`config.mk`:
```
export PLATFORM = ihp-sg13g2
export DESIGN_NAME = wb_queue
export DESIGN_NICKNAME = d
export VERILOG_FILES = /design/src/rtl/wb_queue.sv
export SDC_FILE = /design/constraint.sdc
export NUM_CORES = 1
export LEC_CHECK = 0
export ABC_AREA = 0
export BUFFER_PORTS_ARGS = -buffer_cell sg13g2_buf_2
export CORE_MARGIN = 20
export CORE_UTILIZATION = 40
export CTS_CLUSTER_DIAMETER = 100
export DETAILED_ROUTE_END_ITERATION = 8
export GPL_ROUTABILITY_DRIVEN = 0
export PLACE_DENSITY = 0.56
export SLEW_MARGIN = 20
export SYNTH_ARGS = -nofsm -noshare
export SYNTH_HDL_FRONTEND = slang
export SYNTH_SLANG_ARGS = --single-unit
```
`constraint.sdc`:
```
create_clock -name clk -period 4.1 [get_ports clk]
set_clock_uncertainty 0.05 [all_clocks]
set_input_delay 0.41 -clock clk [delete_from_list [all_inputs] [get_ports clk]]
set_output_delay 0.41 -clock clk [all_outputs]
set_load 0.01 [all_outputs]
```
`src/rtl/wb_queue.sv`:
```
// Writeback queue: merges ALU and load results into one in-order FIFO that feeds
// the register file write port, with a pending-register mask and youngest-value bypass.
module wb_queue #(
    parameter int DATA_W = 32,
    parameter int ADDR_W = 4,
    parameter int DEPTH  = 4
) (
    input  logic                    clk,
    input  logic                    rst_n,
    input  logic                    alu_valid,
    output logic                    alu_ready,
    input  logic [ADDR_W-1:0]       alu_rd,
    input  logic [DATA_W-1:0]       alu_data,
    input  logic                    ld_valid,
    output logic                    ld_ready,
    input  logic [ADDR_W-1:0]       ld_rd,
    input  logic [DATA_W-1:0]       ld_data,
    output logic                    w_en,
    output logic [ADDR_W-1:0]       reg_d,
    output logic [DATA_W-1:0]       w_data,
    output logic [(2**ADDR_W)-1:0]  pending_mask,
    input  logic [ADDR_W-1:0]       byp_reg,
    output logic                    byp_hit,
    output logic [DATA_W-1:0]       byp_data
);

    localparam int PTR_W = $clog2(DEPTH);
    localparam int CNT_W = PTR_W + 1;

    logic [ADDR_W-1:0] rd_mem_q   [DEPTH];
    logic [DATA_W-1:0] data_mem_q [DEPTH];

    logic [PTR_W-1:0]  wptr_q, wptr_d;
    logic [PTR_W-1:0]  rptr_q, rptr_d;
    logic [PTR_W-1:0]  ld_wptr;
    logic [CNT_W-1:0]  count_q, count_d;

    logic              w_en_q;
    logic [ADDR_W-1:0] reg_d_q;
    logic [DATA_W-1:0] w_data_q;

    logic              alu_push;
    logic              ld_push;
    logic              pop;

    // The load side stops one slot early so that a dual push can never overflow.
    assign alu_ready = (count_q <= CNT_W'(DEPTH - 1));
    assign ld_ready  = (count_q <= CNT_W'(DEPTH - 2));
    assign alu_push  = alu_valid & alu_ready;
    assign ld_push   = ld_valid & ld_ready;
    assign pop       = (count_q != '0);

    always_comb begin
        ld_wptr = wptr_q + PTR_W'(alu_push);
        wptr_d  = wptr_q + PTR_W'(alu_push) + PTR_W'(ld_push);
        rptr_d  = rptr_q + PTR_W'(pop);
        count_d = count_q + CNT_W'(alu_push) + CNT_W'(ld_push) - CNT_W'(pop);
    end

    // Storage is not reset; only slots covered by count are ever considered valid.
    always_ff @(posedge clk) begin
        if (alu_push) begin
            rd_mem_q[wptr_q]   <= alu_rd;
            data_mem_q[wptr_q] <= alu_data;
        end
        if (ld_push) begin
            rd_mem_q[ld_wptr]   <= ld_rd;
            data_mem_q[ld_wptr] <= ld_data;
        end
    end

    always_ff @(posedge clk or negedge rst_n) begin
        if (!rst_n) begin
            wptr_q  <= '0;
            rptr_q  <= '0;
            count_q <= '0;
        end else begin
            wptr_q  <= wptr_d;
            rptr_q  <= rptr_d;
            count_q <= count_d;
        end
    end

    always_ff @(posedge clk or negedge rst_n) begin
        if (!rst_n) begin
            w_en_q   <= 1'b0;
            reg_d_q  <= '0;
            w_data_q <= '0;
        end else if (pop) begin
            w_en_q   <= 1'b1;
            reg_d_q  <= rd_mem_q[rptr_q];
            w_data_q <= data_mem_q[rptr_q];
        end else begin
            w_en_q   <= 1'b0;
        end
    end

    assign w_en   = w_en_q;
    assign reg_d  = reg_d_q;
    assign w_data = w_data_q;

    // Walk oldest to youngest after the output stage so later matches override earlier ones.
    always_comb begin
        logic [PTR_W-1:0] idx;
        idx          = rptr_q;
        pending_mask = '0;
        byp_hit      = 1'b0;
        byp_data     = '0;
        if (w_en_q) begin
            pending_mask[reg_d_q] = 1'b1;
            if (reg_d_q == byp_reg) begin
                byp_hit  = 1'b1;
                byp_data = w_data_q;
            end
        end
        for (int i = 0; i < DEPTH; i++) begin
            idx = rptr_q + PTR_W'(i);
            if (CNT_W'(i) < count_q) begin
                pending_mask[rd_mem_q[idx]] = 1'b1;
                if (rd_mem_q[idx] == byp_reg) begin
                    byp_hit  = 1'b1;
                    byp_data = data_mem_q[idx];
                end
            end
        end
    end

endmodule

```
Yosys cells after proc, flatten, opt, wreduce, memory -nomap -nowiden
Memories as Yosys holds them, arrays and structs flattened.
Index checks and enable logic that the tools add are counted.

word-level totals
  register bits after elaboration = 44
  bits in latches = 0
  bits in writable memories = 144
  bits in read-only memories = 0
  output and inout bits = 88
  logic and storage cells = 90
  memories = 2

operators by class
  $add $sub $neg = 9
  multipliers = 0
  div/mod/pow operators = 0
  magnitude comparators = 16
  eq/ne operators = 5
  shifts and indexed selects = 0
  multiplexer cells = 40
  bitwise gates (word level) = 6
  reductions and logical operators = 6

memory list
  memory      depth  width  rd ports  clocked after memory_dff  write ports  line  source
  data_mem_q  4      32     4         0                         2            31    logic [DATA_W-1:0] data_mem_q [DEPTH];
  rd_mem_q    4      4      4         0                         2            30    logic [ADDR_W-1:0] rd_mem_q [DEPTH];

operators with widths
  cell                                                                                 number
  32-bit two-way mux                                                                   10
  16-bit two-way mux                                                                   5
  16-bit bitwise OR                                                                    4
  4-bit by 5-bit < comparator with 1-bit output, second input constant                 5
  1-bit demux with 4-bit select                                                        5
  4-bit equality test                                                                  5
  4-bit by 1-bit greater-or-equal comparator with 1-bit output, second input constant  5
  1-bit two-way mux                                                                    20
  2-bit by 1-bit adder with 2-bit output                                               3
  3-bit by 1-bit adder with 3-bit output                                               2
  3-bit by 2-bit <= comparator with 1-bit output, second input constant                2
  1-bit by 3-bit < comparator with 1-bit output, first input constant                  2
  2-bit by 3-bit < comparator with 1-bit output, first input constant                  2
  1-bit logical AND                                                                    5
  2-bit adder, second input constant                                                   2
  3-bit nonzero test                                                                   1
  3-bit by 1-bit subtractor with 3-bit output                                          1
  2-bit by 1-bit adder with 2-bit output, second input constant                        1
  1-bit AND                                                                            2

Depth between registers and ports, before layout
Gate-level depths: netlist of the first run.

  word-level depth = 13
  gate-level depth with buffers = 13
  gate-level depth less buffers = 7

Worst setup path after synthesis of the first run
No wires, ideal clock.

  kind = reg-to-output
  start = register rptr_q[1]
  end = output port byp_data[10]
  data arrival time = 1,498 ps
  required time = 3,640 ps
  path slack = 2,142 ps
  cell stages (with the launch flop) = 13
  path through = dfrbpq_1 > buf_16 > buf_16 > mux2_2 > xnor2_1 > nand2_2 > a221oi_1 > buf_4 > nand3_1 > buf_4 > buf_16 > a221oi_1 > o21ai_1

on the way
  longest elaborated chain between the ends = 10

ends and longest elaborated chain
  what                                                                           line  source
  from (decl)                                                                    34    logic [PTR_W-1:0] rptr_q, rptr_d;
  from (signal assigned)                                                         79    rptr_q <= rptr_d;
  parallel branches: the longest is 9 deep, another holds memory read 4 x 4 bit  n/a
  32-bit two-way mux *                                                           118   if (CNT_W'(i) < count_q) begin
  to (decl)                                                                      24    output logic [DATA_W-1:0] byp_data

Mark *: on every way between the ends.

Final worst setup path of the first run
  start = register rptr_q[1]
  end = output port byp_data[27]

Same word-level chain as after synthesis.

==> impl_metrics.json, run 1 <==
{
  "status": "finished, violations left",
  "violations": "max-fanout violations",
  "cts-htree-levels": 5,
  "synthFlopType": "dfrbpq_1",
  "maxSlewHeadroom_pct": 54.0,
  "cts_resized": 0,
  "num_tap_cells": 0,
  "ys_ff_latch": 188,
  "grt_use_total_pct": 9.69,
  "rsz0062_at_grt": "no",
  "combinationalPowerShare_pct": 49.7,
  "wl_metal2_um": 35500,
  "num_rows": 67,
  "ys_warn_count": 1,
  "cts_num_sinks": 188,
  "period_needed_ps": 3540,
  "cp.required_ps": 3640,
  "drc": 0,
  "start_util_pct": 40.8,
  "antenna_cells": 0,
  "fin_setup_tns_ps": 0,
  "grt_max_degree": 17,
  "setup_viol": 0,
  "p_int_mw": 7.87,
  "dp.cells": 1767,
  "post-route-period-util_pct": 86.3,
  "metal4_length_um": 2730,
  "start_kind": "flip-flop",
  "nets": 1898,
  "stdcell_count": 1820,
  "drv_fanout": 1,
  "slew_viol_final": 0,
  "worst_pin_slew_ps": 1150,
  "die_h_um": 298,
  "netlist_instances": 1590,
  "register_area_um2": 9210,
  "yosysTopAreaCellShare_pct": 34.5,
  "synth_cell_types": 34,
  "p_total_mw": 12.2,
  "syn2layout_area_growth_pct": 8.93,
  "end_kind": "output port",
  "finalInstanceArea_um2": 29100,
  "drtIter0Drc": 710,
  "drv_cap": 0,
  "ant_nets": 0,
  "core-area_um2": 65400,
  "cts_root_buf": "buf_8",
  "hold_viol": 0,
  "via_count": 12700,
  "route.metal3.wl_um": 29400,
  "crit_arrival_ps": 3080,
  "synth.most_common_cell": "a22oi_1",
  "swShare_pct": 35.5,
  "cpMostUsedCell": "buf_1",
  "clk_latency_ps": 380,
  "numCtsBuffers": 49,
  "preCtsSetupSlack_ps": 857,
  "die_x_um": 298,
  "layout_setup_ws_ps": 562,
  "routed_wl_um": 67600,
  "yosysTopAreaCell": "dfrbpq_1",
  "grt_pass1_vias": 12600,
  "port_buffers": 167,
  "first_pass_iters": 5,
  "peakVddDrop_uv": 5650,
  "yosysSeqAreaShare_pct": 34.5,
  "postCtsSetupBuffers": 0,
  "fillerInstances": 3990,
  "grt_antenna_before_repair": 0,
  "final_layout_size_suffix_gt1_share_pct": 12.9,
  "fmax_mhz": 283,
  "max_stage_delay_ps": 470,
  "cts_hold_buf": 0,
  "cts_tree": "built",
  "slowest_stage": "nand3_1",
  "hold_class": "input pin to flip-flop",
  "post_synth.cell_area_avg_um2": 16.8,
  "placed_cell_area_um2": 27600,
  "p_switching_mw": 4.32,
  "dp_hpwl_um": 53000,
  "critPathMaxFanout": 8,
  "synth.cells.most_frequent": "a22oi_1, buf_1, dfrbpq_1",
  "worstSetupPathType": "flip-flop to output port",
  "die_area_um2": 89100,
  "ioPinCount": 168,
  "grt_first_pass_wirelength_um": 98400,
  "hold_ws_ps": 201,
  "wl_per_cell_um": 37.2,
  "multi_input_area_um2": 13900,
  "clock_power_share_pct": 14.6,
  "power_leakage_nw": 2420,
  "fin_util_pct": 44.5,
  "overflow": 0,
  "cts.path.max_buffers": 3,
  "p_per_area_nw_per_um2": 419,
  "p_seq_share_pct": 35.7,
  "netlist_top_cells_area": "dfrbpq_1, mux4_1, a22oi_1",
  "vias_per_cell": 6.96,
  "cp_cell_sequence": "buf_1 > buf_1 > mux2_2 > mux2_1 > inv_1 > a21oi_1 > nand3_1 > buf_1 > buf_1 > a221oi_1 > o21ai_1 > buf_2",
  "synth_area_um2": 26700,
  "cts.clk_slew.worst_paths_ps": 30
}
-- cell type report --
cell class / count / share of cell area (%)
inverter: 120 / 2.24
clock inverter: 4 / 0.0748
tie: 144 / 3.59
multi-input combinational: 970 / 47.6
clock buffer: 49 / 5.17
sequential: 188 / 31.6
timing repair buffer: 345 / 9.66
-- state kept, by name, indices dropped and copies added, names as in the netlist --
name / flops
data_mem_q: 128
w_data: 32
rd_mem_q: 16
reg_d: 4
count_q: 3
rptr_q: 2
wptr_q: 2
w_en: 1
-- placed cells by master, fill, tap and decap left out, types with 18 or more instances in the layout --
master	synthesis	routed
dfrbpq_1	188	188
and3_1	36	36
buf_1	204	175
a221oi_1	33	33
a22oi_1	245	245
mux4_1	136	136
tiehi	1	144
nand2b_1	38	38
mux2_1	41	41
nand3_1	22	22
buf_2	66	170
nand2_1	168	168
inv_1	120	124
buf_8	11	33
xnor2_1	18	18
o21ai_1	105	105
nor2_1	19	19
and2_1	40	40
-- path summary, 6_finish.rpt --
path	from	endpoint	depth (start not counted)	slack, ps
worst max-delay path	rptr_q[1]	byp_data[27]	12	560
worst min-delay path	alu_data[7]	data_mem_q[0][7]	3	200
worst max register to register	count_q[2]	data_mem_q[3][18]	12	1540
worst min register to register	rd_mem_q[2][3]	rd_mem_q[2][3]	2	250
max in group asynchronous	rst_n	w_data[17]	4	2800
min in group asynchronous	rst_n	w_data[24]	1	230
-- worst max-delay path, delay by kind of cell (launching register included) --
| kind | cells | cell delay, ps |
|---|---|---|
| buf+inv | 6 | 1090 |
| mux | 2 | 310 |
| flops | 1 | 260 |
| compound gates | 3 | 550 |
| simple gates | 1 | 470 |
-- metal layers --
layer	part of all wire, %	vias to the layer above	track usage, %
Metal1	-	6261	-
Metal2	52	6008	24.3
Metal3	43	387	15.1
Metal4	4.0	8	0.283
Metal5	0.055	-	0
-- logic make-up (layout without fill, tap and decap cells) --
kind of cell	after synthesis	count (layout)	synth area share [%]
buf+inv	431	518	13.6
compound gates	393	393	15.7
simple gates	364	364	11.8
mux	188	188	23.0
flops	188	188	34.5
xor+xnor	25	25	1.36
other cells	1	144	0.0272
-- power by group through the flow --
stage | clock network [mW] | registers [mW] | logic [mW]
floorplan | 0 | 3.89 | 5.18
global placement | 0 | 4.33 | 5.99
detailed placement | 0 | 4.37 | 6.03
CTS | 1.79 | 4.35 | 6.06
global route | 1.87 | 4.45 | 6.52
finish | 1.78 | 4.35 | 6.06
Note: power is estimated with default switching activity, not from simulation.
==> inputs of run 2 (changes only) <==
Settings changed: ABC_AREA 0 to 1.
==> impl_metrics.json, run 2 <==
{
  "p_switching_mw": 5.38,
  "path_buf_inv": 5,
  "netlist_instances": 2114,
  "fin_setup_tns_ps": 0,
  "swShare_pct": 41.8,
  "nets": 2602,
  "drc": 0,
  "first_pass_iters": 7,
  "final_cell_mix": "o21ai_1, nand2_1, inv_1",
  "cts.path.max_buffers": 3,
  "post_synth.cell_area_avg_um2": 12.9,
  "overflow": 0,
  "core-area_um2": 67000,
  "drv_cap": 0,
  "p_int_mw": 7.50,
  "ys_ff_latch": 188,
  "yosysTopAreaCellShare_pct": 33.8,
  "critPathMaxFanout": 8,
  "wl_per_cell_um": 28.5,
  "die_area_um2": 90700,
  "drv_fanout": 1,
  "crit_cells": 14,
  "fillerInstances": 4259,
  "port_buffers": 167,
  "drtIter0Drc": 982,
  "max_stage_delay_ps": 660,
  "maxSlewHeadroom_pct": 66.2,
  "synth_area_um2": 27300,
  "power_leakage_nw": 2420,
  "ioPinCount": 168,
  "slowest_stage": "nand3_1",
  "syn2layout_area_growth_pct": 11.4,
  "end_kind": "output port",
  "crit_arrival_ps": 3090,
  "cpMostUsedCell": "buf_1",
  "cts_tree": "built",
  "grt_use_total_pct": 10.3,
  "cts_hold_buf": 0,
  "dp_hpwl_um": 58200,
  "numCtsBuffers": 49,
  "routed_wl_um": 71800,
  "postCtsSetupBuffers": 0,
  "vias_per_cell": 6.01,
  "slew_viol_final": 0,
  "rsz0062_at_grt": "no",
  "grt_pass1_vias": 15100,
  "cp_cell_sequence": "buf_1 > buf_1 > xnor2_1 > buf_1 > nand2_1 > nand3_1 > nand2_2 > nand3_1 > buf_1 > nor3_2 > nor2_1 > nand2_1 > a21oi_2 > buf_2",
  "final_layout_size_suffix_gt1_share_pct": 14.6,
  "clock_power_share_pct": 13.9,
  "yosysTopAreaCell": "dfrbpq_1",
  "p_total_mw": 12.9,
  "hold-path-cell-count": 3,
  "cts_resized": 0,
  "worstSetupPathType": "flip-flop to output port",
  "start_util_pct": 40.7,
  "cp.required_ps": 3640,
  "yosysSeqAreaShare_pct": 33.8,
  "violations": "max-fanout violations",
  "cts.clk_slew.worst_paths_ps": 30,
  "r2r_cells": 11,
  "peakVddDrop_uv": 20700,
  "synth.cells.most_frequent": "o21ai_1, nand2_1, inv_1",
  "hold_viol": 0,
  "synth.most_common_cell": "o21ai_1",
  "grt_max_degree": 17,
  "synthFlopType": "dfrbpq_1",
  "worst_pin_slew_ps": 847,
  "die_h_um": 301,
  "wl_metal2_um": 36400,
  "status": "finished, violations left",
  "ys_warn_count": 1,
  "via_count": 15200,
  "synth_cell_types": 35,
  "combinationalPowerShare_pct": 54.1,
  "num_rows": 68,
  "cts_root_buf": "buf_8",
  "netlist_top_cells_area": "dfrbpq_1, o21ai_1, nand2_1",
  "layout_commonest_cell": "o21ai_1",
  "p_seq_share_pct": 32.0,
  "fin_util_pct": 45.4,
  "cts_num_sinks": 188,
  "fmax_mhz": 282,
  "die_x_um": 301,
  "post-route-period-util_pct": 86.6,
  "metal4_length_um": 2540,
  "cpLargestDelayFamily": "simple AND/OR/NAND/NOR gates",
  "start_kind": "flip-flop",
  "num_tap_cells": 0,
  "route.metal3.wl_um": 32900,
  "largest_register_ffs": 128,
  "clk_latency_ps": 390,
  "period_needed_ps": 3550,
  "setup_viol": 0,
  "grt_first_pass_wirelength_um": 108000,
  "ant_nets": 0,
  "antenna_cells": 0,
  "register_area_um2": 9210,
  "cts-htree-levels": 5,
  "p_per_area_nw_per_um2": 424,
  "multi_input_area_um2": 14000,
  "hold_class": "input pin to flip-flop",
  "grt_antenna_before_repair": 0,
  "top_register": "data_mem_q"
}
## run 2: cell types whose count changed in the layout (fill, tap and decap cells not counted), moves of 30 or more
cell | previous run | this run
a22oi_1 | 245 | 129
o21ai_1 | 105 | 459
a21oi_1 | 8 | 47
nand2b_1 | 38 | 8
mux4_1 | 136 | 0
and3_1 | 36 | 0
nand3_1 | 22 | 104
nand2_1 | 168 | 366
buf_1 | 175 | 221
a221oi_1 | 33 | 3
inv_1 | 124 | 257
nor2b_2 | 0 | 30
nor2_1 | 19 | 113
a21oi_2 | 0 | 61
## run 2: worst paths after layout
path	from	to	slack, ps
min	ld_data[9]	data_mem_q[2][9]	200
min in group asynchronous	rst_n	w_data[29]	220
min reg2reg	count_q[0]	count_q[0]	240
max	rptr_q[0]	byp_data[11]	550
max reg2reg	count_q[2]	data_mem_q[1][23]	1700
max in group asynchronous	rst_n	w_data[19]	2880
## run 2: worst register-to-register path: cells and delay by family, from the launching register on
family          cells  stage delay (ps)
buf+inv             5             1020
compound gates      2              200
simple gates        4              770
flops               1              230
## run 2: per-layer routing
metal	global-route usage (%)	share of wire (%)	up-vias
Metal5	0	0.028	-
Metal4	0.0852	3.5	4
Metal3	17.5	46	408
Metal2	24.4	51	6913
Metal1	-	-	7832
## run 2: power by group through the flow
stage	clock, mW	combinational (mW)	sequential [mW]
final	1.79	6.97	4.12
after global routing	1.89	7.75	4.19
after CTS	1.81	6.97	4.13
after detailed placement	0	6.94	4.15
after global placement	0	6.86	4.14
after floorplan	0	5.37	4.06
## run 2: final cells by class
class                      count  area share (%)
timing repair buffer         391            10.3
inverter                     262            4.88
multi-input combinational   1486            46.0
clock inverter                 4          0.0716
tie                          144            3.44
clock buffer                  49            4.95
sequential                   188            30.3
## run 2: cells by family after synthesis
| family | synth area share, % |
|---|---|
| buffers and inverters | 14.9 |
| AOI/OAI and AO/OA | 25.4 |
| and+or+nand+nor | 22.6 |
| other | 0.0266 |
| DFF | 33.8 |
| xor gates and xnor gates | 1.17 |
| muxes | 2.13 |
## run 2: through the flow
step	cell area, um^2	hold slack, ps	instances	setup slack (ps)
2_1_floorplan	28300	210	2257	2250
3_3_place_gp	28900	227	2471	954
3_5_place_dp	28900	225	2471	913
4_1_cts	30400	165	2524	478
5_1_grt	30400	166	2524	231
6_report	30400	203	2524	548
==> inputs of run 3 (changes only) <==
Settings changed: BUFFER_PORTS_ARGS -buffer_cell sg13g2_buf_2 to -buffer_cell sg13g2_buf_1, CORE_UTILIZATION 40 to 60, PLACE_DENSITY 0.56 to 0.8.
==> impl_metrics.json, run 3 (synthesis gave the netlist of run 2 again) <==
{
  "num_rows": 55,
  "cts_hold_buf": 0,
  "fmax_mhz": 276,
  "crit_arrival_ps": 3160,
  "vias_per_cell": 6.34,
  "antenna_cells": 0,
  "first_pass_iters": 5,
  "core-area_um2": 44200,
  "cts_resized": 0,
  "finalInstanceArea_um2": 30100,
  "violations": "max-fanout violations",
  "via_count": 16000,
  "period_needed_ps": 3620,
  "dp_hpwl_um": 53000,
  "worst_pin_slew_ps": 640,
  "ioPinCount": 168,
  "timing.reg2reg.setup_slack_ps": 1820,
  "placed_cell_area_um2": 28500,
  "r2r_cells": 12,
  "cts_num_sinks": 188,
  "maxSlewHeadroom_pct": 74.5,
  "grt_use_total_pct": 13.2,
  "cts_root_buf": "buf_8",
  "port_buffers": 167,
  "drv_fanout": 1,
  "p_per_area_nw_per_um2": 421,
  "cts.clk_slew.worst_paths_ps": 30,
  "numCtsBuffers": 49,
  "power_leakage_nw": 1040,
  "nets": 2599,
  "layout_commonest_cell": "o21ai_1",
  "drtIter0Drc": 1185,
  "r2r_start": "count_q[2]",
  "final_cell_mix": "o21ai_1, buf_1, nand2_1",
  "grt_pass1_vias": 14800,
  "die_area_um2": 64100,
  "rr_endpoint": "data_mem_q[0][20]",
  "drv_cap": 0,
  "die_h_um": 253,
  "num_tap_cells": 0,
  "fin_setup_tns_ps": 0,
  "cts_tree": "built",
  "status": "finished, violations left",
  "cts.path.max_buffers": 3,
  "hold_viol": 0,
  "wl_per_cell_um": 26.1,
  "worstSetupPathType": "flip-flop to output port",
  "post-route-period-util_pct": 88.3,
  "ant_nets": 0,
  "top_register": "data_mem_q",
  "wl_metal2_um": 31700,
  "stdcell_count": 2521,
  "largest_register_ffs": 128,
  "die_x_um": 253,
  "syn2layout_area_growth_pct": 10.2,
  "hold_class": "input pin to flip-flop",
  "whs_endpoint": "data_mem_q[0][18]",
  "overflow": 0,
  "routed_wl_um": 65800,
  "final_layout_size_suffix_gt1_share_pct": 7.89,
  "slew_viol_final": 0,
  "critPathMaxFanout": 8,
  "holdCritStartpoint": "ld_data[18]",
  "cp.required_ps": 3640,
  "rsz0062_at_grt": "no",
  "postCtsSetupBuffers": 0,
  "grt_antenna_before_repair": 0,
  "start_kind": "flip-flop",
  "drc": 0,
  "setup_viol": 0,
  "dp.cells": 2468,
  "grt_max_degree": 17,
  "cts-htree-levels": 5,
  "route.metal3.wl_um": 27800,
  "hold-path-cell-count": 3,
  "end_kind": "output port",
  "peakVddDrop_uv": 9390,
  "clk_latency_ps": 380,
  "metal4_length_um": 6100,
  "grt_first_pass_wirelength_um": 101000,
  "start_util_pct": 61.7
}
run 3: cell count changes in the layout (fill, tap and decap cells not counted):
cell   change
buf_2    -170
buf_1    +167
run 3: worst max-delay path by stage:
| stage | end | start | slack [ps] | depth (start not counted) |
|---|---|---|---|---|
| 2_1_floorplan | byp_data[10] | rptr_q[0] | 2250 | 14 |
| 3_3_place_gp | byp_data[31] | rptr_q[0] | 980 | 17 |
| 3_5_place_dp | byp_data[31] | rptr_q[0] | 880 | 17 |
| 4_1_cts | byp_data[31] | rptr_q[0] | 460 | 17 |
| 5_1_grt | byp_data[31] | rptr_q[0] | 180 | 17 |
| 6_report | byp_data[31] | rptr_q[0] | 480 | 17 |
run 3: layout make-up:
| cell class | instances | area (um^2) |
|---|---|---|
| Timing Repair Buffer | 388 | 2820 |
| Clock buffer | 49 | 1500 |
| Sequential cell | 188 | 9210 |
| Inverter | 262 | 1480 |
| Fill cell | 2337 | 14100 |
| Tie cell | 144 | 1050 |
| Multi-Input combinational cell | 1486 | 14000 |
| Clock inverter | 4 | 21.8 |
run 3: routing by layer:
layer   global-route usage [%]  vias up  part of all wire [%]
Metal5                       0        -                  0.29
Metal4                   0.938       25                   9.3
Metal3                    20.0      919                    42
Metal2                    33.1     7170                    48
Metal1                       -     7858                     -
run 3: power by group:
part | internal (mW) | total [mW] | switching (mW)
sequential | 3.79 | 4.11 | 0.317
combinational | 2.40 | 6.77 | 4.37
clock | 1.16 | 1.77 | 0.603
run 3: worst max-delay path: stages, from the launching register on:
cell      delay [ps]
dfrbpq_1         240
buf_1            190
buf_1            190
buf_1            170
buf_1            180
nand2_1           80
o21ai_1           80
nand2_1           80
o21ai_1           80
inv_2             70
a21oi_1           80
nand3_1          100
nor2_2           350
buf_1            300
buf_1            290
a21oi_1           80
a21oi_1          120
buf_1            120
run 3: metrics by stage:
step	hold WS, ps	setup WS [ps]	util [%]	total power [mW]
5_1_grt	201	182	68.0	13.5
6_report	227	478	68.0	12.7
3_3_place_gp	221	982	64.6	10.6
4_1_cts	197	463	68.0	12.6
2_1_floorplan	210	2250	-	9.43
3_5_place_dp	227	876	64.6	10.8
